The PDK used here is IHP SG13G2 with a modified .lib file: the timing, capacitance and power values were changed, while the .lef, .gds and wire RC files are unchanged. All results below are for the modified .lib, and differ from what the original PDK gives.

[config.mk]
export PLATFORM = ihp-sg13g2
export DESIGN_NAME = openila_capture
export DESIGN_NICKNAME = d
export VERILOG_FILES = /design/src/rtl/openila_pkg.sv /design/src/rtl/openila_capture_ram.sv /design/src/rtl/openila_capture.sv
export SDC_FILE = /design/constraint.sdc
export NUM_CORES = 1
export LEC_CHECK = 0
export ABC_CLOCK_PERIOD_IN_PS = 2800
export BUFFER_PORTS_ARGS = -buffer_cell sg13g2_buf_2
export CORE_UTILIZATION = 25
export DETAILED_ROUTE_END_ITERATION = 8
export LIB_FILES = /design/modified/sg13g2_stdcell_typ_1p20V_25C.lib
export PLACE_DENSITY = 0.44
export SLEW_MARGIN = 40
export SYNTH_ARGS = -nofsm -noshare
export SYNTH_HDL_FRONTEND = slang
export SYNTH_HIERARCHICAL = 1
export SYNTH_SLANG_ARGS = --single-unit
[constraint.sdc]
create_clock -name clk -period 2.8 [get_ports clk]
set_input_delay 0.56 -clock clk [delete_from_list [all_inputs] [get_ports clk]]
set_output_delay 0.56 -clock clk [all_outputs]
set_load 0.02 [all_outputs]
[src/rtl/openila_pkg.sv]
`default_nettype none
// ============================================================================
// Module      : openila_pkg
// Description : Shared state encodings and default widths for the capture core.
// Revision    : 1.0 - initial release
// ============================================================================
package openila_pkg;

    localparam int c_W_DATA_DEFAULT = 8;
    localparam int c_W_ADDR_DEFAULT = 6;

    localparam logic [2:0] c_IDLE      = 3'd0;
    localparam logic [2:0] c_PRETRIG   = 3'd1;
    localparam logic [2:0] c_WAIT_TRIG = 3'd2;
    localparam logic [2:0] c_POSTTRIG  = 3'd3;
    localparam logic [2:0] c_DONE      = 3'd4;

endpackage
`default_nettype wire

[src/rtl/openila_capture_ram.sv]
`default_nettype none
// ============================================================================
// Module      : openila_capture_ram
// Description : Simple dual-port sample buffer, synchronous write, registered read.
// Revision    : 1.0 - initial release
// ============================================================================
module openila_capture_ram #(
    parameter int W_DATA = 8,
    parameter int W_ADDR = 6
) (
    input  logic              clk,
    input  logic              we,
    input  logic [W_ADDR-1:0] waddr,
    input  logic [W_DATA-1:0] wdata,
    input  logic              re,
    input  logic [W_ADDR-1:0] raddr,
    output logic [W_DATA-1:0] rdata
);

    logic [W_DATA-1:0] r_mem [2**W_ADDR];
    logic [W_DATA-1:0] r_q;

    always_ff @(posedge clk) begin
        if (we) begin
            r_mem[waddr] <= wdata;
        end
        if (re) begin
            r_q <= r_mem[raddr];
        end
    end

    assign rdata = r_q;

endmodule
`default_nettype wire

[src/rtl/openila_capture.sv]
`default_nettype none
// ============================================================================
// Module      : openila_capture
// Description : Logic-analyser capture FSM with pre/post-trigger window and readout.
// Revision    : 1.0 - initial release
// ============================================================================
module openila_capture
    import openila_pkg::*;
#(
    parameter int W_DATA = c_W_DATA_DEFAULT,
    parameter int W_ADDR = c_W_ADDR_DEFAULT
) (
    input  logic              clk,
    input  logic              rst,
    input  logic [W_DATA-1:0] sample,
    input  logic              trigger,
    input  logic              arm,
    input  logic              disarm,
    input  logic [W_ADDR-1:0] pretrig_count,
    output logic [2:0]        state_out,
    output logic              done,
    input  logic              rd_en,
    output logic [W_DATA-1:0] rd_data,
    output logic              rd_valid,
    output logic              rd_last
);

    localparam int c_D = 2**W_ADDR;

    logic [2:0]        r_state;
    logic [2:0]        w_state_nxt;
    logic [W_ADDR-1:0] r_wr_ptr;
    logic [W_ADDR-1:0] r_rd_ptr;
    logic [W_ADDR-1:0] r_pre_len;
    logic [W_ADDR-1:0] r_pre_cnt;
    logic [W_ADDR:0]   r_post_cnt;
    logic [W_ADDR-1:0] r_rd_cnt;
    logic              r_rd_valid;
    logic              r_rd_last;
    logic [W_ADDR:0]   w_post_len;
    logic              w_we;
    logic              w_rd_acc;
    logic [W_DATA-1:0] w_ram_q;

    // Post-trigger length ranges 1..D, so it needs one bit more than a pointer.
    assign w_post_len = (W_ADDR+1)'(c_D) - {1'b0, r_pre_len};

    always_comb begin
        w_state_nxt = r_state;
        w_we        = 1'b0;
        w_rd_acc    = 1'b0;
        case (r_state)
            c_IDLE: begin
            end
            c_PRETRIG: begin
                w_we = 1'b1;
                if (r_pre_cnt == r_pre_len - W_ADDR'(1)) begin
                    w_state_nxt = c_WAIT_TRIG;
                end
            end
            c_WAIT_TRIG: begin
                w_we = 1'b1;
                if (trigger) begin
                    w_state_nxt = (w_post_len == (W_ADDR+1)'(1)) ? c_DONE : c_POSTTRIG;
                end
            end
            c_POSTTRIG: begin
                w_we = 1'b1;
                if (r_post_cnt + (W_ADDR+1)'(1) == w_post_len) begin
                    w_state_nxt = c_DONE;
                end
            end
            c_DONE: begin
                w_rd_acc = rd_en;
            end
            default: begin
                w_state_nxt = c_IDLE;
            end
        endcase
        if (arm) begin
            w_state_nxt = (pretrig_count == '0) ? c_WAIT_TRIG : c_PRETRIG;
            w_we        = 1'b0;
            w_rd_acc    = 1'b0;
        end
        if (disarm) begin
            w_state_nxt = c_IDLE;
            w_we        = 1'b0;
            w_rd_acc    = 1'b0;
        end
    end

    always_ff @(posedge clk or posedge rst) begin
        if (rst) begin
            r_state    <= c_IDLE;
            r_wr_ptr   <= '0;
            r_rd_ptr   <= '0;
            r_pre_len  <= '0;
            r_pre_cnt  <= '0;
            r_post_cnt <= '0;
            r_rd_cnt   <= '0;
            r_rd_valid <= 1'b0;
            r_rd_last  <= 1'b0;
        end else begin
            r_state    <= w_state_nxt;
            r_rd_valid <= w_rd_acc;
            r_rd_last  <= w_rd_acc && (r_rd_cnt == '1);
            if (!disarm && arm) begin
                r_wr_ptr   <= '0;
                r_rd_ptr   <= '0;
                r_pre_cnt  <= '0;
                r_post_cnt <= '0;
                r_rd_cnt   <= '0;
                r_pre_len  <= pretrig_count;
            end else if (!disarm) begin
                if (w_we) begin
                    r_wr_ptr <= r_wr_ptr + W_ADDR'(1);
                end
                if (r_state == c_PRETRIG) begin
                    r_pre_cnt <= r_pre_cnt + W_ADDR'(1);
                end
                if (r_state == c_WAIT_TRIG && trigger) begin
                    r_post_cnt <= (W_ADDR+1)'(1);
                end
                if (r_state == c_POSTTRIG) begin
                    r_post_cnt <= r_post_cnt + (W_ADDR+1)'(1);
                end
                // The final write lands this cycle, so the oldest sample sits one past it.
                if (r_state != c_DONE && w_state_nxt == c_DONE) begin
                    r_rd_ptr <= r_wr_ptr + W_ADDR'(1);
                    r_rd_cnt <= '0;
                end
                if (w_rd_acc) begin
                    r_rd_ptr <= r_rd_ptr + W_ADDR'(1);
                    r_rd_cnt <= r_rd_cnt + W_ADDR'(1);
                end
            end
        end
    end

    openila_capture_ram #(
        .W_DATA (W_DATA),
        .W_ADDR (W_ADDR)
    ) u_ram (
        .clk   (clk),
        .we    (w_we),
        .waddr (r_wr_ptr),
        .wdata (sample),
        .re    (w_rd_acc),
        .raddr (r_rd_ptr),
        .rdata (w_ram_q)
    );

    assign state_out = r_state;
    assign done      = (r_state == c_DONE);
    assign rd_valid  = r_rd_valid;
    assign rd_last   = r_rd_last;
    // The RAM output register has no reset; masking keeps rd_data at 0 when idle.
    assign rd_data   = r_rd_valid ? w_ram_q : '0;

endmodule
`default_nettype wire

[ihp-sg13g2_excerpts/config.mk]
# From ihp-sg13g2/config.mk (excerpt)
# The design's config.mk overrides what is set with ?=.
export DONT_USE_CELLS += \
sg13g2_lgcp_1 \
sg13g2_sighold \
sg13g2_slgcp_1 \
sg13g2_dfrbp_2
export IO_PLACER_V ?= Metal2
export IO_PLACER_H ?= Metal3
export MIN_ROUTING_LAYER    ?= Metal2
export MAX_ROUTING_LAYER    ?= Metal5
[ihp-sg13g2_excerpts/tech.lef]
# From ihp-sg13g2/lef/sg13g2_tech.lef (excerpt)
LAYER Metal1
  TYPE ROUTING ;
  DIRECTION HORIZONTAL ;
  PITCH 0.42 ;
  WIDTH 0.16 ;
END Metal1
LAYER Metal2
  TYPE ROUTING ;
  DIRECTION VERTICAL ;
  PITCH 0.48 ;
  WIDTH 0.20 ;
END Metal2
LAYER Metal3
  TYPE ROUTING ;
  DIRECTION HORIZONTAL ;
  PITCH 0.42 ;
  WIDTH 0.20 ;
END Metal3
LAYER Metal4
  TYPE ROUTING ;
  DIRECTION VERTICAL ;
  PITCH 0.48 ;
  WIDTH 0.20 ;
END Metal4
LAYER Metal5
  TYPE ROUTING ;
  DIRECTION HORIZONTAL ;
  PITCH 0.42 ;
  WIDTH 0.20 ;
END Metal5
# From ihp-sg13g2/lef/sg13g2_stdcell.lef (excerpt)
SITE CoreSite
  CLASS CORE ;
  SIZE 0.48 BY 3.78 ;
END CoreSite
[ihp-sg13g2_excerpts/setRC.tcl]
# From ihp-sg13g2/setRC.tcl (excerpt)
# kohm/um and pF/um, for estimates until the routed wires are extracted.
set_layer_rc -layer Metal2 -resistance 2.53519E-03 -capacitance 1.69121E-04
set_layer_rc -layer Metal3 -resistance 1.54329E-03 -capacitance 1.82832E-04
set_layer_rc -layer Metal4 -resistance 6.31424E-04 -capacitance 1.66454E-04
set_layer_rc -layer Metal5 -resistance 6.84051E-04 -capacitance 8.57431E-05
set_wire_rc -signal -resistance 2.07259E-03 -capacitance 1.73072E-04
set_wire_rc -clock -resistance 2.48603E-03 -capacitance 1.44812E-04
[ihp-sg13g2_excerpts/modified/cells.lib]
/* Modified .lib (not the original IHP SG13G2 values) */
/* An excerpt, not the whole library; the values are the modified ones that the flow read. It holds,
   for a selection of cell families, the type with the most instances after synthesis of the first
   run. It also covers part of the worst setup path after synthesis of the first run. Some of that
   path's arcs have their delay table, with only the index points near the path's slews and loads.
   Where several tables fit an arc's edges, the slowest sets its delay; tables that set no delay on
   this path are left out. Further tables are examples, with their first few index points only.
   Everything else is left out. */
/* /design/modified/sg13g2_stdcell_typ_1p20V_25C.lib (modified) */
library (sg13g2_stdcell_typ_1p20V_25C) {
  delay_model : table_lookup;
  capacitive_load_unit (1,pf);
  leakage_power_unit : "1pW";
  time_unit : "1ns";
  voltage_unit : "1V";
  nom_voltage : 1.2;
  power_lut_template (POWER_7x7ds1) {
    variable_1 : input_transition_time;
    variable_2 : total_output_net_capacitance;
  }
  lu_table_template (TIMING_DELAY_7x7ds1) {
    variable_1 : input_net_transition;
    variable_2 : total_output_net_capacitance;
  }
  power_lut_template (passive_POWER_7x1ds1) {
    variable_1 : input_transition_time;
  }
  cell (sg13g2_a21oi_1) {
    area : 9.072;
    cell_leakage_power : 50.3699;
    pin (Y) {
      direction : "output";
      function : "!((A1*A2)+B1)";
      timing () {
        related_pin : "A1";
        timing_sense : negative_unate;
        timing_type : combinational;
        cell_rise (TIMING_DELAY_7x7ds1) {
          index_1 ("0.0186, 0.0966");
          index_2 ("0.001, 0.0234");
          values ( \
            "0.0473793, 0.18049", \
            "0.0733743, 0.213274" \
          );
        }
      }
    }
    pin (A1) {
      direction : "input";
      capacitance : 0.0029235;
      rise_capacitance : 0.00289634;
      fall_capacitance : 0.00295066;
    }
    pin (A2) {
      direction : "input";
      capacitance : 0.00295801;
      rise_capacitance : 0.00300295;
      fall_capacitance : 0.00291307;
    }
    pin (B1) {
      direction : "input";
      capacitance : 0.00279194;
      rise_capacitance : 0.00286034;
      fall_capacitance : 0.00272356;
    }
  }
  cell (sg13g2_and2_1) {
    area : 9.072;
    cell_leakage_power : 53.6679;
    pin (X) {
      direction : "output";
      function : "(A*B)";
      timing () {
        related_pin : "A";
        timing_sense : positive_unate;
        timing_type : combinational;
        cell_rise (TIMING_DELAY_7x7ds1) {
          index_1 ("0.0186, 0.0966");
          index_2 ("0.001, 0.0234, 0.039");
          values ( \
            "0.0377896, 0.0769967, 0.101907", \
            "0.0561377, 0.0958996, 0.120767" \
          );
        }
      }
    }
    pin (A) {
      direction : "input";
      capacitance : 0.00200862;
      rise_capacitance : 0.00201005;
      fall_capacitance : 0.00200718;
    }
    pin (B) {
      direction : "input";
      capacitance : 0.00200353;
      rise_capacitance : 0.00204571;
      fall_capacitance : 0.00196136;
    }
  }
  cell (sg13g2_buf_1) {
    area : 7.2576;
    cell_leakage_power : 65.087;
    pin (X) {
      direction : "output";
      function : "A";
    }
    pin (A) {
      direction : "input";
      capacitance : 0.00199178;
      rise_capacitance : 0.0020176;
      fall_capacitance : 0.00196596;
    }
  }
  cell (sg13g2_buf_4) {
    area : 14.5152;
    pin (X) {
      direction : "output";
      function : "A";
      timing () {
        related_pin : "A";
        timing_sense : positive_unate;
        timing_type : combinational;
        cell_rise (TIMING_DELAY_7x7ds1) {
          index_1 ("0.0186, 0.0966");
          index_2 ("0.001, 0.0936, 0.156");
          values ( \
            "0.0396831, 0.0820243, 0.106677", \
            "0.0630347, 0.106038, 0.130562" \
          );
        }
      }
    }
    pin (A) {
      direction : "input";
      capacitance : 0.00325789;
      rise_capacitance : 0.0033961;
      fall_capacitance : 0.0031197;
    }
  }
  cell (sg13g2_dfrbpq_1) {
    area : 48.9888;
    cell_leakage_power : 204.206;
    pin (Q) {
      direction : "output";
      function : "IQ";
      timing () {
        related_pin : "CLK";
        timing_sense : non_unate;
        timing_type : rising_edge;
        cell_rise (TIMING_DELAY_7x7ds1) {
          index_1 ("0.0186, 0.0966");
          index_2 ("0.001, 0.0234, 0.039");
          values ( \
            "0.090661, 0.128502, 0.153626", \
            "0.112452, 0.150627, 0.175818" \
          );
        }
      }
    }
    pin (CLK) {
      direction : "input";
      capacitance : 0.00196647;
      rise_capacitance : 0.00210824;
      fall_capacitance : 0.00180108;
      internal_power () {
        rise_power (passive_POWER_7x1ds1) {
          index_1 ("0.0186, 0.0966");
          values ( \
            "0.013698, 0.013219" \
          );
        }
      }
    }
    pin (D) {
      direction : "input";
      capacitance : 0.00100793;
      rise_capacitance : 0.00100077;
      fall_capacitance : 0.0010151;
    }
    pin (RESET_B) {
      direction : "input";
      capacitance : 0.00361153;
      rise_capacitance : 0.00361858;
      fall_capacitance : 0.00360565;
    }
    ff (IQ,IQN) {
      clear : "RESET_B'";
      clocked_on : "CLK";
      next_state : "D";
    }
  }
  cell (sg13g2_inv_1) {
    area : 5.4432;
    cell_leakage_power : 23.9412;
    pin (Y) {
      direction : "output";
      function : "!(A)";
      timing () {
        related_pin : "A";
        timing_sense : negative_unate;
        timing_type : combinational;
        cell_rise (TIMING_DELAY_7x7ds1) {
          index_1 ("0.0186, 0.0966");
          index_2 ("0.0234, 0.039");
          values ( \
            "0.0730113, 0.110198", \
            "0.109546, 0.148214" \
          );
        }
      }
    }
    pin (A) {
      direction : "input";
      capacitance : 0.00223661;
      rise_capacitance : 0.00227698;
      fall_capacitance : 0.00219625;
    }
  }
  cell (sg13g2_mux2_1) {
    area : 18.144;
    cell_leakage_power : 135.486;
    pin (X) {
      direction : "output";
      function : "(!S*A0)+(S*A1)";
      timing () {
        related_pin : "S";
        timing_sense : negative_unate;
        timing_type : combinational;
        when : "(A0 * !A1)";
        cell_fall (TIMING_DELAY_7x7ds1) {
          index_1 ("0.0186, 0.0966, 0.174");
          index_2 ("0.001, 0.0234");
          values ( \
            "0.112272, 0.165794", \
            "0.139314, 0.192778", \
            "0.156545, 0.209914" \
          );
        }
      }
      internal_power () {
        related_pin : "S";
        rise_power (POWER_7x7ds1) {
          index_1 ("0.0186, 0.0966");
          index_2 ("0.001, 0.0234");
          values ( \
            "0.0116183, 0.0121054", \
            "0.0115014, 0.0119638" \
          );
        }
      }
    }
    pin (A0) {
      direction : "input";
      capacitance : 0.00278055;
      rise_capacitance : 0.00282301;
      fall_capacitance : 0.00273808;
    }
    pin (A1) {
      direction : "input";
      capacitance : 0.00288461;
      rise_capacitance : 0.0029269;
      fall_capacitance : 0.00284232;
    }
    pin (S) {
      direction : "input";
      capacitance : 0.00505031;
      rise_capacitance : 0.00509659;
      fall_capacitance : 0.00500403;
    }
  }
  cell (sg13g2_nand2_1) {
    area : 7.2576;
    cell_leakage_power : 59.3093;
    pin (Y) {
      direction : "output";
      function : "!(A*B)";
    }
    pin (A) {
      direction : "input";
      capacitance : 0.00259734;
      rise_capacitance : 0.00263488;
      fall_capacitance : 0.0025598;
    }
    pin (B) {
      direction : "input";
      capacitance : 0.00268031;
      rise_capacitance : 0.00278643;
      fall_capacitance : 0.00257418;
    }
  }
  cell (sg13g2_nand3_1) {
    area : 9.072;
    pin (Y) {
      direction : "output";
      function : "!(A*B*C)";
      timing () {
        related_pin : "C";
        timing_sense : negative_unate;
        timing_type : combinational;
        cell_fall (TIMING_DELAY_7x7ds1) {
          index_1 ("0.0186, 0.0966, 0.174");
          index_2 ("0.001, 0.0234");
          values ( \
            "0.051436, 0.173262", \
            "0.0746036, 0.201387", \
            "0.0899001, 0.225165" \
          );
        }
      }
    }
    pin (A) {
      direction : "input";
      capacitance : 0.00259179;
      rise_capacitance : 0.00262417;
      fall_capacitance : 0.00255942;
    }
    pin (B) {
      direction : "input";
      capacitance : 0.00270854;
      rise_capacitance : 0.00280342;
      fall_capacitance : 0.00261366;
    }
    pin (C) {
      direction : "input";
      capacitance : 0.00268125;
      rise_capacitance : 0.00279023;
      fall_capacitance : 0.00257228;
    }
  }
  cell (sg13g2_nor2_1) {
    area : 7.2576;
    cell_leakage_power : 35.6571;
    pin (Y) {
      direction : "output";
      function : "!(A+B)";
      timing () {
        related_pin : "A";
        timing_sense : negative_unate;
        timing_type : combinational;
        cell_rise (TIMING_DELAY_7x7ds1) {
          index_1 ("0.0186, 0.0966, 0.174");
          index_2 ("0.001, 0.0234");
          values ( \
            "0.0331388, 0.136604", \
            "0.0518324, 0.161192", \
            "0.0619897, 0.182645" \
          );
        }
      }
      internal_power () {
        related_pin : "B";
        rise_power (POWER_7x7ds1) {
          index_1 ("0.0186, 0.0966");
          index_2 ("0.001, 0.0234, 0.039");
          values ( \
            "0.00251203, 0.00298187, 0.00298469", \
            "0.00241821, 0.00269703, 0.00273697" \
          );
        }
      }
    }
    pin (A) {
      direction : "input";
      capacitance : 0.00261498;
      rise_capacitance : 0.00259047;
      fall_capacitance : 0.00263949;
    }
    pin (B) {
      direction : "input";
      capacitance : 0.00251039;
      rise_capacitance : 0.00257378;
      fall_capacitance : 0.00244699;
    }
  }
  cell (sg13g2_o21ai_1) {
    area : 9.072;
    cell_leakage_power : 60.7872;
    pin (Y) {
      direction : "output";
      function : "!((A1+A2)*B1)";
      timing () {
        related_pin : "A1";
        timing_sense : negative_unate;
        timing_type : combinational;
        cell_rise (TIMING_DELAY_7x7ds1) {
          index_1 ("0.0186, 0.0966, 0.174");
          index_2 ("0.001, 0.0234, 0.039");
          values ( \
            "0.0401049, 0.134176, 0.19859", \
            "0.057209, 0.153619, 0.218203", \
            "0.0683304, 0.170259, 0.235079" \
          );
        }
      }
    }
    pin (A1) {
      direction : "input";
      capacitance : 0.00337155;
      rise_capacitance : 0.00346418;
      fall_capacitance : 0.00327892;
    }
    pin (A2) {
      direction : "input";
      capacitance : 0.0033406;
      rise_capacitance : 0.00352754;
      fall_capacitance : 0.00315366;
    }
    pin (B1) {
      direction : "input";
      capacitance : 0.00320963;
      rise_capacitance : 0.00329962;
      fall_capacitance : 0.00311964;
    }
  }
  cell (sg13g2_or3_1) {
    area : 12.7008;
    pin (X) {
      direction : "output";
      function : "(A+B+C)";
      timing () {
        related_pin : "C";
        timing_sense : positive_unate;
        timing_type : combinational;
        cell_fall (TIMING_DELAY_7x7ds1) {
          index_1 ("0.0186, 0.0966");
          index_2 ("0.001, 0.0234");
          values ( \
            "0.0709632, 0.118037", \
            "0.0890221, 0.136506" \
          );
        }
      }
    }
    pin (A) {
      direction : "input";
      capacitance : 0.00249046;
      rise_capacitance : 0.00250062;
      fall_capacitance : 0.00248031;
    }
    pin (B) {
      direction : "input";
      capacitance : 0.00242652;
      rise_capacitance : 0.0024618;
      fall_capacitance : 0.00239124;
    }
    pin (C) {
      direction : "input";
      capacitance : 0.00230696;
      rise_capacitance : 0.00239941;
      fall_capacitance : 0.00221451;
    }
  }
  cell (sg13g2_or4_1) {
    area : 14.5152;
    cell_leakage_power : 70.7421;
    pin (X) {
      direction : "output";
      function : "(A+B+C+D)";
    }
    pin (A) {
      direction : "input";
      capacitance : 0.00248434;
      rise_capacitance : 0.00249698;
      fall_capacitance : 0.00247169;
    }
    pin (B) {
      direction : "input";
      capacitance : 0.00239726;
      rise_capacitance : 0.00243096;
      fall_capacitance : 0.00236358;
    }
    pin (C) {
      direction : "input";
      capacitance : 0.00236581;
      rise_capacitance : 0.00241476;
      fall_capacitance : 0.00231688;
    }
    pin (D) {
      direction : "input";
      capacitance : 0.002287;
      rise_capacitance : 0.00238711;
      fall_capacitance : 0.00218689;
    }
  }
  cell (sg13g2_tiehi) {
    area : 7.2576;
    cell_leakage_power : 20.9038;
    pin (L_HI) {
      direction : "output";
      function : "1";
    }
  }
  cell (sg13g2_xnor2_1) {
    area : 14.5152;
    cell_leakage_power : 85.6975;
    pin (Y) {
      direction : "output";
      function : "!(A^B)";
      timing () {
        related_pin : "A";
        timing_sense : non_unate;
        timing_type : combinational;
        cell_rise (TIMING_DELAY_7x7ds1) {
          index_1 ("0.0186, 0.0966");
          index_2 ("0.001, 0.0234");
          values ( \
            "0.0310058, 0.106257", \
            "0.0467045, 0.124592" \
          );
        }
      }
    }
    pin (A) {
      direction : "input";
      capacitance : 0.004385;
      rise_capacitance : 0.00441088;
      fall_capacitance : 0.00435911;
    }
    pin (B) {
      direction : "input";
      capacitance : 0.00396888;
      rise_capacitance : 0.0039855;
      fall_capacitance : 0.00395227;
    }
  }
}
# results with the modified .lib
The excerpt's cells in the synthesized netlist of the first run
- cells by type (library cell ; count ; area (um^2)):
    mux2_1 ; 587 ; 10650.5
    dfrbpq_1 ; 562 ; 27531.7
    nor2_1 ; 131 ; 950.7
    o21ai_1 ; 81 ; 734.8
    buf_1 ; 78 ; 566.1
    nand2_1 ; 54 ; 391.9
    buf_4 ; 39 ; 566.1
    a21oi_1 ; 36 ; 326.6
    nand3_1 ; 31 ; 281.2
    inv_1 ; 23 ; 125.2
    and2_1 ; 16 ; 145.2
    xnor2_1 ; 14 ; 203.2
    or4_1 ; 5 ; 72.6
    or3_1 ; 4 ; 50.8
    tiehi ; 1 ; 7.3
    types not in the excerpt (23) ; 384 ; 7550.9
    all cells ; 2046 ; 50154.9

Worst setup path after synthesis of the first run, arc by arc
Ideal clock, no wire load.
- path type: input-to-reg
- arrival at the input port: 0.5600 ns
- arc by arc (library cell ; pins ; transitions ; slew at the input (ns) ; fanout ; load capacitance (pF) ; cell delay (ns)):
    inv_1 ; A -> Y ; fall -> rise ; 0.0000 ; 9 ; 0.0282 ; 0.0756
    nand2_1 ; B -> Y ; rise -> fall ; 0.1016 ; 4 ; 0.0101 ; 0.0936
    or3_1 ; C -> X ; fall -> fall ; 0.0683 ; 4 ; 0.0097 ; 0.1008
    inv_1 ; A -> Y ; fall -> rise ; 0.0343 ; 9 ; 0.0254 ; 0.0851
    buf_2 ; A -> X ; rise -> rise ; 0.0951 ; 5 ; 0.0127 ; 0.0621
    nor2b_1 ; B_N -> Y ; rise -> rise ; 0.0227 ; 1 ; 0.0034 ; 0.0693
    buf_4 ; A -> X ; rise -> rise ; 0.0384 ; 7 ; 0.0186 ; 0.0537
    nand3_1 ; C -> Y ; rise -> fall ; 0.0205 ; 1 ; 0.0023 ; 0.0589
    buf_2 ; A -> X ; fall -> fall ; 0.0405 ; 8 ; 0.0205 ; 0.0546
    nor2_1 ; A -> Y ; fall -> rise ; 0.0249 ; 1 ; 0.0034 ; 0.0458
    buf_4 ; A -> X ; rise -> rise ; 0.0439 ; 8 ; 0.0408 ; 0.0656
    mux2_1 ; S -> X ; rise -> fall ; 0.0322 ; 1 ; 0.0010 ; 0.1170
- data arrival time: 1.4420 ns
- required time: 2.7307 ns
- setup slack: 1.2887 ns

# results with the modified .lib
==> run summary, run 1 <==
====================================================================================
Max-fanout violation count                                                         1
Share of synthesized area occupied by flip-flops and latches                   54.9%
Classification of the worst-slack hold path                             flip-flop to flip-flop
Final Routed Wirelength                                                   108,000 um
Peak VDD IR                                                                  4.38 mV
Commonest register cell after synthesis                                     dfrbpq_1
Clk pwr share                                                                  38.8%
CP max stage delay                                                            410 ps
Nets                                                                           2,732
Maximum number of pins on one net before global-route repair                      17
Initial cell density of the core                                               25.1%
Routed len/inst                                                              39.7 um
Clock root buffer                                                             buf_16
Switching power                                                              2800 uW
Synthesized area per cell                                                  24.5 um^2
Post-CTS repair timing setup buffer count                                          0
Die extent in x                                                               483 um
Drt via density                                                                 6.14
First-pass GRT wire length                                                156,000 um
Total standard cell area after synthesis                                 50,200 um^2
Buffer depth of the longest clock path                                             3
Worst endpoint required time                                                 2900 ps
Number of buffers created by CTS                                                  88
Remaining antenna violation count                                                  0
Post-route fraction of the period consumed by the critical path                72.2%
Flop pwr share                                                                 56.5%
Post-synth top area cell                                                    dfrbpq_1
TritonCTS clock tree                                                            done
Number of port buffers                                                            33
Synth Register Bits                                                              562
Worst Reg-to-Reg Cells                                                             7
Warnings, synthesis                                                                4
Worst-path clk slew                                                            10 ps
GRT Overall Usage                                                              5.99%
Routability congestion estimate from global placement                          0.471
Worst R2R End                                                           u_ram/r_mem[10][6]$_DFFE_PP_
Instance count of the mapped netlist                                           2,046
Slew Limit Fails                                                                   0
Crit path to                                                            u_ram/r_mem[10][6]$_DFFE_PP_
Number of vias in the routed layout                                           16,700
Distinct cells, synth                                                             38
Core footprint                                                          200,000 um^2
Violations in the final reports                                         max-fanout violations
Startpoint of the lowest-slack register-to-register path                state_out[0]$_DFF_PP0_
Post-CTS resize count                                                              0
Final Hold Viols                                                                   0
Placement Rows                                                                   118
Antenna fix cells                                                                  0
Clock latency of the later-clocked register in the worst-skew pair            170 ps
Number of I/O pins                                                                34
Tightest Pin Transition                                                       597 ps
Setup repair after global routing missed its margin                               no
Count of max-cap constraint violations                                             0
Setup Total Neg Slack                                                           0 ps
Critical path cell sequence                                             buf_2 > inv_1 > nand2_1 > or3_1 > inv_1 > nor2b_1 > nand2_1 > nand2b_1 > mux2_1
Inserted tap cell count                                                            0
Data arrival time at the worst-slack endpoint                                2120 ps
Area enclosed by the die boundary                                       233,000 um^2
Synth-to-Final Area Change                                                     15.1%
Slew Limit Headroom                                                            76.2%
Number of sinks driven by the clock tree                                         562
Largest fanout of any net on the critical path                                     8
Number of buffers inserted for hold repair after clock tree synthesis              0
Worst R2R Setup Slack                                                        1260 ps
Shortest period the worst path allows                                        2020 ps
Initial antenna violation count                                                    0
Remaining design rule violation count                                              0
Pwr per Cell Area                                                        427 nW/um^2
Final-report setup violation count                                                 0
Filler Cell Count                                                             12,800
Power Internal                                                             21,900 uW
Ranking of synthesized cells by area                                    dfrbpq_1, mux2_1, mux4_1
Combinational fraction of design power                                          4.7%
Pre-antenna DRT Iters                                                              4
Fmax achieved                                                              0.495 GHz
Vias in the first global route                                                18,500
Static Leak                                                                  3.40 uW
Number of DRC markers after the initial detailed-route iteration                 667
Outcome                                                                 complete, but fails checks
Source of the critical timing path                                               arm
Critical Path Source Type                                               primary input
Post-layout power                                                          24,700 uW
Post-synth top area share                                                      54.9%
Final clock skew                                                             8.28 ps
Gr ovfl total                                                                      0
Switching share of power                                                       11.4%
Final hold slack                                                              163 ps
Post-detailed-placement half-perimeter wirelength                          80,800 um
Share of cells above drive strength 1                                          5.29%
Nature of the critical path endpoint                                       flip-flop
Height of the chip                                                            483 um
H-tree depth reported by CTS                                                       4
Critical path type                                                      primary input to flip-flop
Slowest-stage cell, CP                                                      nand2b_1
====================================================================================
cells in the mapped netlist (all sizes together) (22+ instances only):
cell	count
nand3	31
nor4	26
nor2b	22
nand2	54
dfrbpq	562
mux4	106
nor2	132
nor3	23
o21ai	81
inv	23
a21oi	37
nand2b	28
buf	220
mux2	587
cell type report:
type	count	area, um^2	share of cell area [%]
inverter	23	125	0.217
sequential	562	27500	47.7
timing repair buffer	277	2080	3.59
tie	520	3770	6.54
multi-input combinational	1240	19800	34.3
clock buffer	98	4450	7.70
through the flow:
| stage | setup WS (ps) | std cells | util, % | instance area [um^2] |
|---|---|---|---|---|
| floorplan | 1290 | 2565 | - | 53900 |
| global placement | 694 | 2622 | 26.7 | 53300 |
| CTS | 851 | 2720 | 28.9 | 57700 |
| detailed placement | 632 | 2622 | 26.7 | 53300 |
| finish | 778 | 2720 | 28.9 | 57700 |
| global route | 697 | 2720 | 28.9 | 57700 |
sequential cells by signal (all words and copies together) (netlist names):
register and flops:
rd_last 1, r_wr_ptr 6, r_rd_ptr 6, r_post_cnt 7
rd_valid 1, r_pre_cnt 6, state_out 3, u_ram/r_mem 512
u_ram/rdata 8, r_rd_cnt 6, r_pre_len 6
worst min-delay path by stage:
stage                       startpoint                 endpoint  slack (ps)  cells after the start
6_report       r_rd_cnt[1]$_DFFE_PP0P_  r_rd_cnt[1]$_DFFE_PP0P_         160                      1
3_3_place_gp   r_rd_cnt[1]$_DFFE_PP0P_  r_rd_cnt[1]$_DFFE_PP0P_         160                      1
3_5_place_dp   r_rd_cnt[1]$_DFFE_PP0P_  r_rd_cnt[1]$_DFFE_PP0P_         160                      1
4_1_cts        r_rd_cnt[5]$_DFFE_PP0P_        rd_last$_DFF_PP0_         160                      1
5_1_grt        r_rd_cnt[5]$_DFFE_PP0P_        rd_last$_DFF_PP0_         170                      1
2_1_floorplan  r_rd_cnt[1]$_DFFE_PP0P_  r_rd_cnt[1]$_DFFE_PP0P_         150                      1
layout by cell type, fill, tap and decap left out, drive strengths merged, types with 22 or more instances in the layout:
cell type	count
nor2	132
inv	23
nand2	54
nor3	23
mux4	106
nor2b	22
buf	375
o21ai	81
a21oi	37
nand2b	28
nand3	31
nor4	26
mux2	587
tiehi	520
dfrbpq	562
per-layer routing:
layer   routed length, um  track usage (%)
Metal2              55500             13.8
Metal3              50200             10.2
Metal4               1350           0.0584
Metal5                960            0.182
logic make-up (layout without fill, tap and decap cells):
| logic type | Yosys count | in the layout | share of synthesized area [%] |
|---|---|---|---|
| xor+xnor | 24 | 24 | 0.695 |
| mux | 693 | 693 | 29.3 |
| simple gates | 370 | 370 | 6.46 |
| other cells | 1 | 520 | 0.0145 |
| compound gates | 153 | 153 | 3.01 |
| flops | 562 | 562 | 54.9 |
| buf+inv | 243 | 398 | 5.64 |
power groups by stage:
stage	clock, uW	sequential [uW]	combinational, uW
after floorplan	0	14000	1000
after global placement	0	14000	1150
after detailed placement	0	14000	1160
after CTS	9690	14000	1160
after global routing	9990	14000	1260
final	9580	13900	1150
worst max-delay path, delay by kind of cell:
kind	cells	cell delay (ps)
buffers and inverters	3	230
muxes	1	180
and+or+nand+nor	5	1150
No activity file was read; power rests on OpenSTA's default activity.
==> run 2: changes to the inputs <==
--- a/config.mk
+++ b/config.mk
@@ -5,7 +5,7 @@
 export SDC_FILE = /design/constraint.sdc
 export NUM_CORES = 1
 export LEC_CHECK = 0
-export ABC_CLOCK_PERIOD_IN_PS = 2800
+export ABC_CLOCK_PERIOD_IN_PS = 1990
 export BUFFER_PORTS_ARGS = -buffer_cell sg13g2_buf_2
 export CORE_UTILIZATION = 25
 export DETAILED_ROUTE_END_ITERATION = 8
==> constraint.sdc (replaced) <==
create_clock -name clk -period 1.99 [get_ports clk]
set_input_delay 0.398 -clock clk [delete_from_list [all_inputs] [get_ports clk]]
set_output_delay 0.398 -clock clk [all_outputs]
set_load 0.02 [all_outputs]
# results with the modified .lib
==> run summary, run 2 (synthesis results as in run 1) <==
====================================================================================
GRT Overall Usage                                                              6.00%   +0.0095 points
Synth-to-Final Area Change                                                     15.6%
Most flop-heavy register                                                 u_ram/r_mem
Worst-path clk slew                                                            10 ps   about the same
Initial antenna violation count                                                    0   unchanged
Final Non-Filler Cells                                                         2,747   +0.99%
Register area                                                            27,500 um^2   unchanged
Worst endpoint required time                                                 2090 ps   -810 ps
Count of max-cap constraint violations                                             0   unchanged
Die extent in x                                                               483 um   unchanged
Pre-antenna DRT Iters                                                              4   unchanged
Number of sinks driven by the clock tree                                         562   unchanged
Post-route fraction of the period consumed by the critical path                83.8%
Gr ovfl total                                                                      0   unchanged
Final Hold Viols                                                                   0   unchanged
Height of the chip                                                            483 um   unchanged
Filler Cell Count                                                             12,900   +0.42%
Launch point of the worst hold path                                     r_rd_cnt[5]$_DFFE_PP0P_
Data arrival time at the worst-slack endpoint                                1770 ps   -350 ps
Vias in the first global route                                                18,600   +0.55%
Remaining design rule violation count                                              0   unchanged
Max-fanout violation count                                                         1   unchanged
Post-CTS resize count                                                              0   unchanged
Slowest-stage cell, CP                                                       nand3_1
Critical path type                                                      primary input to flip-flop
Final-report setup violation count                                                 0   unchanged
Worst Reg-to-Reg Cells                                                             9   +2
Post-detailed-placement half-perimeter wirelength                          81,800 um   +1.2%
First-pass GRT wire length                                                157,000 um   +0.15%
Outcome                                                                 complete, but fails checks
Share of cells above drive strength 1                                          5.90%   +0.60 points
Peak VDD IR                                                                  6.42 mV   +47%
Post-CTS repair timing setup buffer count                                          0   unchanged
End of the worst hold path                                              rd_last$_DFF_PP0_
Number of DRC markers after the initial detailed-route iteration                 778   +17%
Startpoint of the lowest-slack register-to-register path                r_rd_ptr[1]$_DFFE_PP0P_
Tightest Pin Transition                                                       505 ps   -92.3 ps
Most common cell after layout, fill and taps aside                            mux2_1
Setup Total Neg Slack                                                           0 ps   unchanged
Slew Limit Headroom                                                            79.9%   +3.7 points
Classification of the worst-slack hold path                             flip-flop to flip-flop
Commonest cells after routing, fill and taps aside                      mux2_1, dfrbpq_1, tiehi
Number of buffers inserted for hold repair after clock tree synthesis              0   unchanged
Largest register FFs                                                             512   unchanged
Number of buffers created by CTS                                                  88   unchanged
Nets                                                                           2,759   +0.99%
Slew Limit Fails                                                                   0   unchanged
Clock root buffer                                                             buf_16
Number of vias in the routed layout                                           16,900   +1.4%
Antenna fix cells                                                                  0   unchanged
Static Leak                                                                  3.39 uW   -0.24%
Core footprint                                                          200,000 um^2   unchanged
Buffer depth of the longest clock path                                             3   unchanged
Worst R2R End                                                           u_ram/rdata[2]$_DFFE_PP_
Clock latency of the later-clocked register in the worst-skew pair            180 ps   about the same
WHS Path Cells                                                                     1   unchanged
TritonCTS clock tree                                                            done
H-tree depth reported by CTS                                                       4   unchanged
Number of port buffers                                                            33   unchanged
Routed len/inst                                                              39.6 um   -0.37%
Maximum number of pins on one net before global-route repair                      17   unchanged
Violations in the final reports                                         max-fanout violations
Fmax achieved                                                              0.600 GHz
Remaining antenna violation count                                                  0   unchanged
Critical path cell sequence                                             buf_2 > inv_1 > nand2_1 > or3_1 > inv_1 > nor2b_1 > buf_1 > nand3_1 > nor2_1 > buf_1 > mux2_1
CP max stage delay                                                            250 ps   -160 ps
Shortest period the worst path allows                                        1670 ps
Initial cell density of the core                                               25.1%   unchanged
Pwr per Cell Area                                                        601 nW/um^2   +40%
Final Routed Wirelength                                                   109,000 um   +0.62%
Number of cells after detailed placement                                       2,649   +1.0%
Number of I/O pins                                                                34   unchanged
Area enclosed by the die boundary                                       233,000 um^2   unchanged
Routability congestion estimate from global placement                          0.472   +0.15%
Drt via density                                                                 6.16   +0.38%
Placement Rows                                                                   118   unchanged
Setup repair after global routing missed its margin                               no
Combined area of the multi-input logic cells                             19,800 um^2   unchanged
Final clock skew                                                             11.6 ps   +3.32 ps
Inserted tap cell count                                                            0   unchanged
Largest fanout of any net on the critical path                                     8   unchanged
Critical Path Source Type                                               primary input
Nature of the critical path endpoint                                       flip-flop
Worst R2R Setup Slack                                                         460 ps   -800 ps
====================================================================================
-- run 2: cell types whose count changed in the layout (fill, tap and decap cells not counted), sizes merged --
cell,previous run,this run
buf,375,402
-- run 2: layer usage --
metal	vias to the layer above	routed length (um)	GRT usage, %
Metal1	8785	-	-
Metal2	7914	57000	14.1
Metal3	224	50200	10.1
Metal4	4	1500	0.0797
Metal5	-	18	0
-- run 2: how the worst max path moves through the flow --
stage | startpoint | to | slack (ps) | cells past startpoint
2_1_floorplan | disarm | u_ram/r_mem[6][0]$_DFFE_PP_ | 640 | 12
3_3_place_gp | arm | u_ram/r_mem[30][2]$_DFFE_PP_ | 150 | 12
3_5_place_dp | arm | u_ram/r_mem[62][0]$_DFFE_PP_ | 110 | 11
4_1_cts | arm | u_ram/r_mem[62][4]$_DFFE_PP_ | 340 | 11
5_1_grt | arm | u_ram/r_mem[62][4]$_DFFE_PP_ | 220 | 11
6_report | arm | u_ram/r_mem[62][4]$_DFFE_PP_ | 320 | 11
-- run 2: worst max-delay path: cells and delay by family --
| family | cells | cell delay, ps |
|---|---|---|
| simple gates | 5 | 720 |
| buf+inv | 5 | 470 |
| mux | 1 | 170 |
-- run 2: power by group --
group / internal, uW / switching, uW
clock network: 10400 / 3100
logic: 906 / 782
registers: 19500 / 123
total: 30800 / 4010
-- run 2: metrics by stage --
step / setup WS (ps) / util (%) / hold slack, ps / total power, uW / area, um^2
global route: 218 / 29.1 / 173 / 35500 / 58000
detailed placement: 106 / 26.8 / 159 / 21400 / 53500
global placement: 150 / 26.8 / 156 / 21400 / 53500
finish: 323 / 29.1 / 162 / 34800 / 58000
CTS: 338 / 29.1 / 165 / 35000 / 58000
floorplan: 641 / - / 149 / 21100 / 53900
-- run 2: cell type report --
cell class / count / share of cell area, %
repair buffers: 304 / 4.00
tie cells: 520 / 6.51
clock buffers: 98 / 7.67
flip-flops and latches: 562 / 47.5
multi-input cells: 1240 / 34.1
inverters: 23 / 0.216
==> run 3: changes to the inputs <==
--- a/config.mk
+++ b/config.mk
@@ -5,12 +5,13 @@
 export SDC_FILE = /design/constraint.sdc
 export NUM_CORES = 1
 export LEC_CHECK = 0
-export ABC_CLOCK_PERIOD_IN_PS = 1990
+export ABC_AREA = 1
+export ABC_CLOCK_PERIOD_IN_PS = 1500
 export BUFFER_PORTS_ARGS = -buffer_cell sg13g2_buf_2
 export CORE_UTILIZATION = 25
 export DETAILED_ROUTE_END_ITERATION = 8
 export LIB_FILES = /design/modified/sg13g2_stdcell_typ_1p20V_25C.lib
-export PLACE_DENSITY = 0.44
+export PLACE_DENSITY = 0.45
 export SLEW_MARGIN = 40
 export SYNTH_ARGS = -nofsm -noshare
 export SYNTH_HDL_FRONTEND = slang
==> constraint.sdc (replaced) <==
create_clock -name clk -period 1.5 [get_ports clk]
set_input_delay 0.3 -clock clk [delete_from_list [all_inputs] [get_ports clk]]
set_output_delay 0.3 -clock clk [all_outputs]
set_load 0.02 [all_outputs]
# results with the modified .lib
==> run summary, run 3 <==
====================================================================================
Routed len/inst                                                              28.9 um   -27%
Setup repair after global routing missed its margin                               no
Largest register FFs                                                             512   unchanged
Total standard cell area after synthesis                                 52,400 um^2   +4.4%
Filler Cell Count                                                             14,100   +9.5%
Number of DRC markers after the initial detailed-route iteration               1,035   +33%
Ranking of synthesized cells by area                                    dfrbpq_1, o21ai_1, nand2_1
Most common cell after layout, fill and taps aside                           o21ai_1
H-tree depth reported by CTS                                                       4   unchanged
Post-synth top area share                                                      52.6%   -2.3 points
Number of sinks driven by the clock tree                                         562   unchanged
CP max stage delay                                                            370 ps   +120 ps
Vias in the first global route                                                24,000   +29%
Shortest period the worst path allows                                        1440 ps
Leading post-synthesis cells by instance count                          o21ai_1, nand2_1, dfrbpq_1
Data arrival time at the worst-slack endpoint                                1540 ps   -230 ps
Distinct cells, synth                                                             35   -7.9%
Worst endpoint required time                                                 1610 ps   -480 ps
Slowest-stage cell, CP                                                        nor4_1
Slew Limit Fails                                                                   0   unchanged
Initial antenna violation count                                                    0   unchanged
Worst R2R Setup Slack                                                         210 ps   -250 ps
Die extent in x                                                               493 um   +2.0%
Number of buffers created by CTS                                                  88   unchanged
Remaining antenna violation count                                                  0   unchanged
Critical path cell sequence                                             buf_2 > nor2_1 > inv_1 > nor3_2 > buf_2 > inv_2 > nor4_1 > buf_2 > nand2_1 > buf_1 > nand2_1 > o21ai_1
Height of the chip                                                            493 um   +2.0%
Maximum number of pins on one net before global-route repair                      17   unchanged
Number of cells after detailed placement                                       4,048   +53%
GRT Overall Usage                                                              6.33%   +0.34 points
Post-route fraction of the period consumed by the critical path                95.8%
Startpoint of the lowest-slack register-to-register path                state_out[1]$_DFF_PP0_
Share of synthesized area occupied by flip-flops and latches                   52.6%   -2.3 points
Worst-path clk slew                                                            10 ps   about the same
Final Routed Wirelength                                                   120,000 um   +10%
Clock root buffer                                                             buf_16
Synth Register Bits                                                              562   unchanged
Remaining design rule violation count                                              0   unchanged
Post-synth top area cell                                                    dfrbpq_1
Largest fanout of any net on the critical path                                     8   unchanged
Initial cell density of the core                                               25.2%   +0.11 points
TritonCTS clock tree                                                            done
Routability congestion estimate from global placement                          0.438   -7.2%
Setup Total Neg Slack                                                           0 ps   unchanged
Post-layout power                                                          48,800 uW   +40%
Tightest Pin Transition                                                       444 ps   -60.9 ps
Worst R2R End                                                           u_ram/r_mem[5][5]$_DFFE_PP_
Kind of cell adding the most delay to the critical path                 simple AND/OR/NAND/NOR gates
Antenna fix cells                                                                  0   unchanged
Post-detailed-placement half-perimeter wirelength                          91,200 um   +11%
Outcome                                                                 complete, but fails checks
Violations in the final reports                                         max-fanout violations
Peak VDD IR                                                                  17.1 mV   +170%
Synth-to-Final Area Change                                                     15.4%
Most flop-heavy register                                                 u_ram/r_mem
Crit path to                                                            u_ram/r_mem[5][5]$_DFFE_PP_
Buffer depth of the longest clock path                                             3   unchanged
Final Hold Viols                                                                   0   unchanged
Worst setup slack before clock tree synthesis                               -90.9 ps   -197 ps
Drt via density                                                                 5.63   -8.7%
Core footprint                                                          207,000 um^2   +4.0%
Nature of the critical path endpoint                                       flip-flop
Final-report setup violation count                                                 0   unchanged
Number of gates on the worst path with buffers counted                            12   +1
Placement Rows                                                                   120   +1.7%
Worst path setup slack after routing                                         63.2 ps   -260 ps
Post-CTS resize count                                                              0   unchanged
Final Non-Filler Cells                                                         4,146   +51%
Count of max-cap constraint violations                                             0   unchanged
Critical path's most frequent cell                                             buf_2
Classification of the worst-slack hold path                             flip-flop to flip-flop
Slew Limit Headroom                                                            82.3%   +2.4 points
Number of vias in the routed layout                                           23,300   +38%
Library cell with the highest instance count after synthesis                 o21ai_1
Final clock skew                                                             9.13 ps   -2.47 ps
Share of cells above drive strength 1                                          6.80%   +0.90 points
Area enclosed by the die boundary                                       243,000 um^2   +4.1%
Warnings, synthesis                                                                4   unchanged
Pre-antenna DRT Iters                                                              5   +1
Worst Reg-to-Reg Cells                                                            10   +1
Pwr per Cell Area                                                        808 nW/um^2   +34%
Number of port buffers                                                            33   unchanged
Commonest cells after routing, fill and taps aside                      o21ai_1, nand2_1, dfrbpq_1
Critical path type                                                      primary input to flip-flop
Static Leak                                                                  3.48 uW   +2.7%
Synthesized area per cell                                                  15.7 um^2   -36%
Nets                                                                           4,158   +51%
Clock latency of the later-clocked register in the worst-skew pair            180 ps   about the same
Fmax achieved                                                              0.696 GHz
Gr ovfl total                                                                      0   unchanged
First-pass GRT wire length                                                176,000 um   +13%
Max-fanout violation count                                                         1   unchanged
Critical Path Source Type                                               primary input
Commonest register cell after synthesis                                     dfrbpq_1
Buffer and inverter count on the worst path                                        6   +1
Post-CTS repair timing setup buffer count                                          0   unchanged
Instance count of the mapped netlist                                           3,328   +63%
Number of buffers inserted for hold repair after clock tree synthesis              0   unchanged
Number of I/O pins                                                                34   unchanged
Inserted tap cell count                                                            0   unchanged
Source of the critical timing path                                            disarm
====================================================================================
run 3: kinds of logic after synthesis:
group | synth area share (%)
AOI/OAI and AO/OA | 18.7
buffers and inverters | 10.2
DFF | 52.6
other | 0.0139
and+or+nand+nor | 17.7
muxes | 0.107
xor gates and xnor gates | 0.748
run 3: metal layers:
metal   global-route usage, %  vias up  wire (um)
Metal5                      0        -          1
Metal4                 0.0578        2       2380
Metal3                   11.3      268      58200
Metal2                   14.1    10600      59200
Metal1                      -    12500          -
run 3: layout make-up:
type	count	area, um^2	area share [%]
clock buffer	98	4450	7.35
inverter	169	971	1.61
multi-input combinational	2270	19500	32.3
sequential	562	27500	45.5
tie	520	3770	6.24
timing repair buffer	527	4220	6.99
run 3: through the flow:
| stage | cell area [um^2] | hold slack [ps] | utilization (%) |
|---|---|---|---|
| 3_5_place_dp | 56000 | 165 | 27.0 |
| 2_1_floorplan | 56100 | 157 | - |
| 3_3_place_gp | 56000 | 163 | 27.0 |
| 6_report | 60500 | 166 | 29.1 |
| 4_1_cts | 60500 | 139 | 29.1 |
| 5_1_grt | 60500 | 148 | 29.1 |
run 3: how the worst min path moves through the flow:
stage                                      start                      endpoint  slack [ps]  cells past startpoint
finish              u_ram/r_mem[46][5]$_DFFE_PP_  u_ram/r_mem[46][5]$_DFFE_PP_         170                      2
global route                              disarm        state_out[1]$_DFF_PP0_         150                      2
CTS                                       disarm        state_out[1]$_DFF_PP0_         140                      2
detailed placement  u_ram/r_mem[26][1]$_DFFE_PP_  u_ram/r_mem[26][1]$_DFFE_PP_         160                      2
global placement    u_ram/r_mem[58][4]$_DFFE_PP_  u_ram/r_mem[58][4]$_DFFE_PP_         160                      2
floorplan           u_ram/r_mem[10][6]$_DFFE_PP_  u_ram/r_mem[10][6]$_DFFE_PP_         160                      2
run 3: power breakdown:
group	internal [uW]	switching [uW]
logic	1580	2740
registers	26300	254
clock network	13800	4210
run 3: worst register-to-register path, stage by stage, from the launching register on:
cell and delay (ps):
dfrbpq_1 130, nor2_1 50, nor3_2 70, buf_2 70, inv_2 60, nor4_1 370
buf_2 160, nand2_1 140, buf_1 100, nand2_1 40, o21ai_1 30
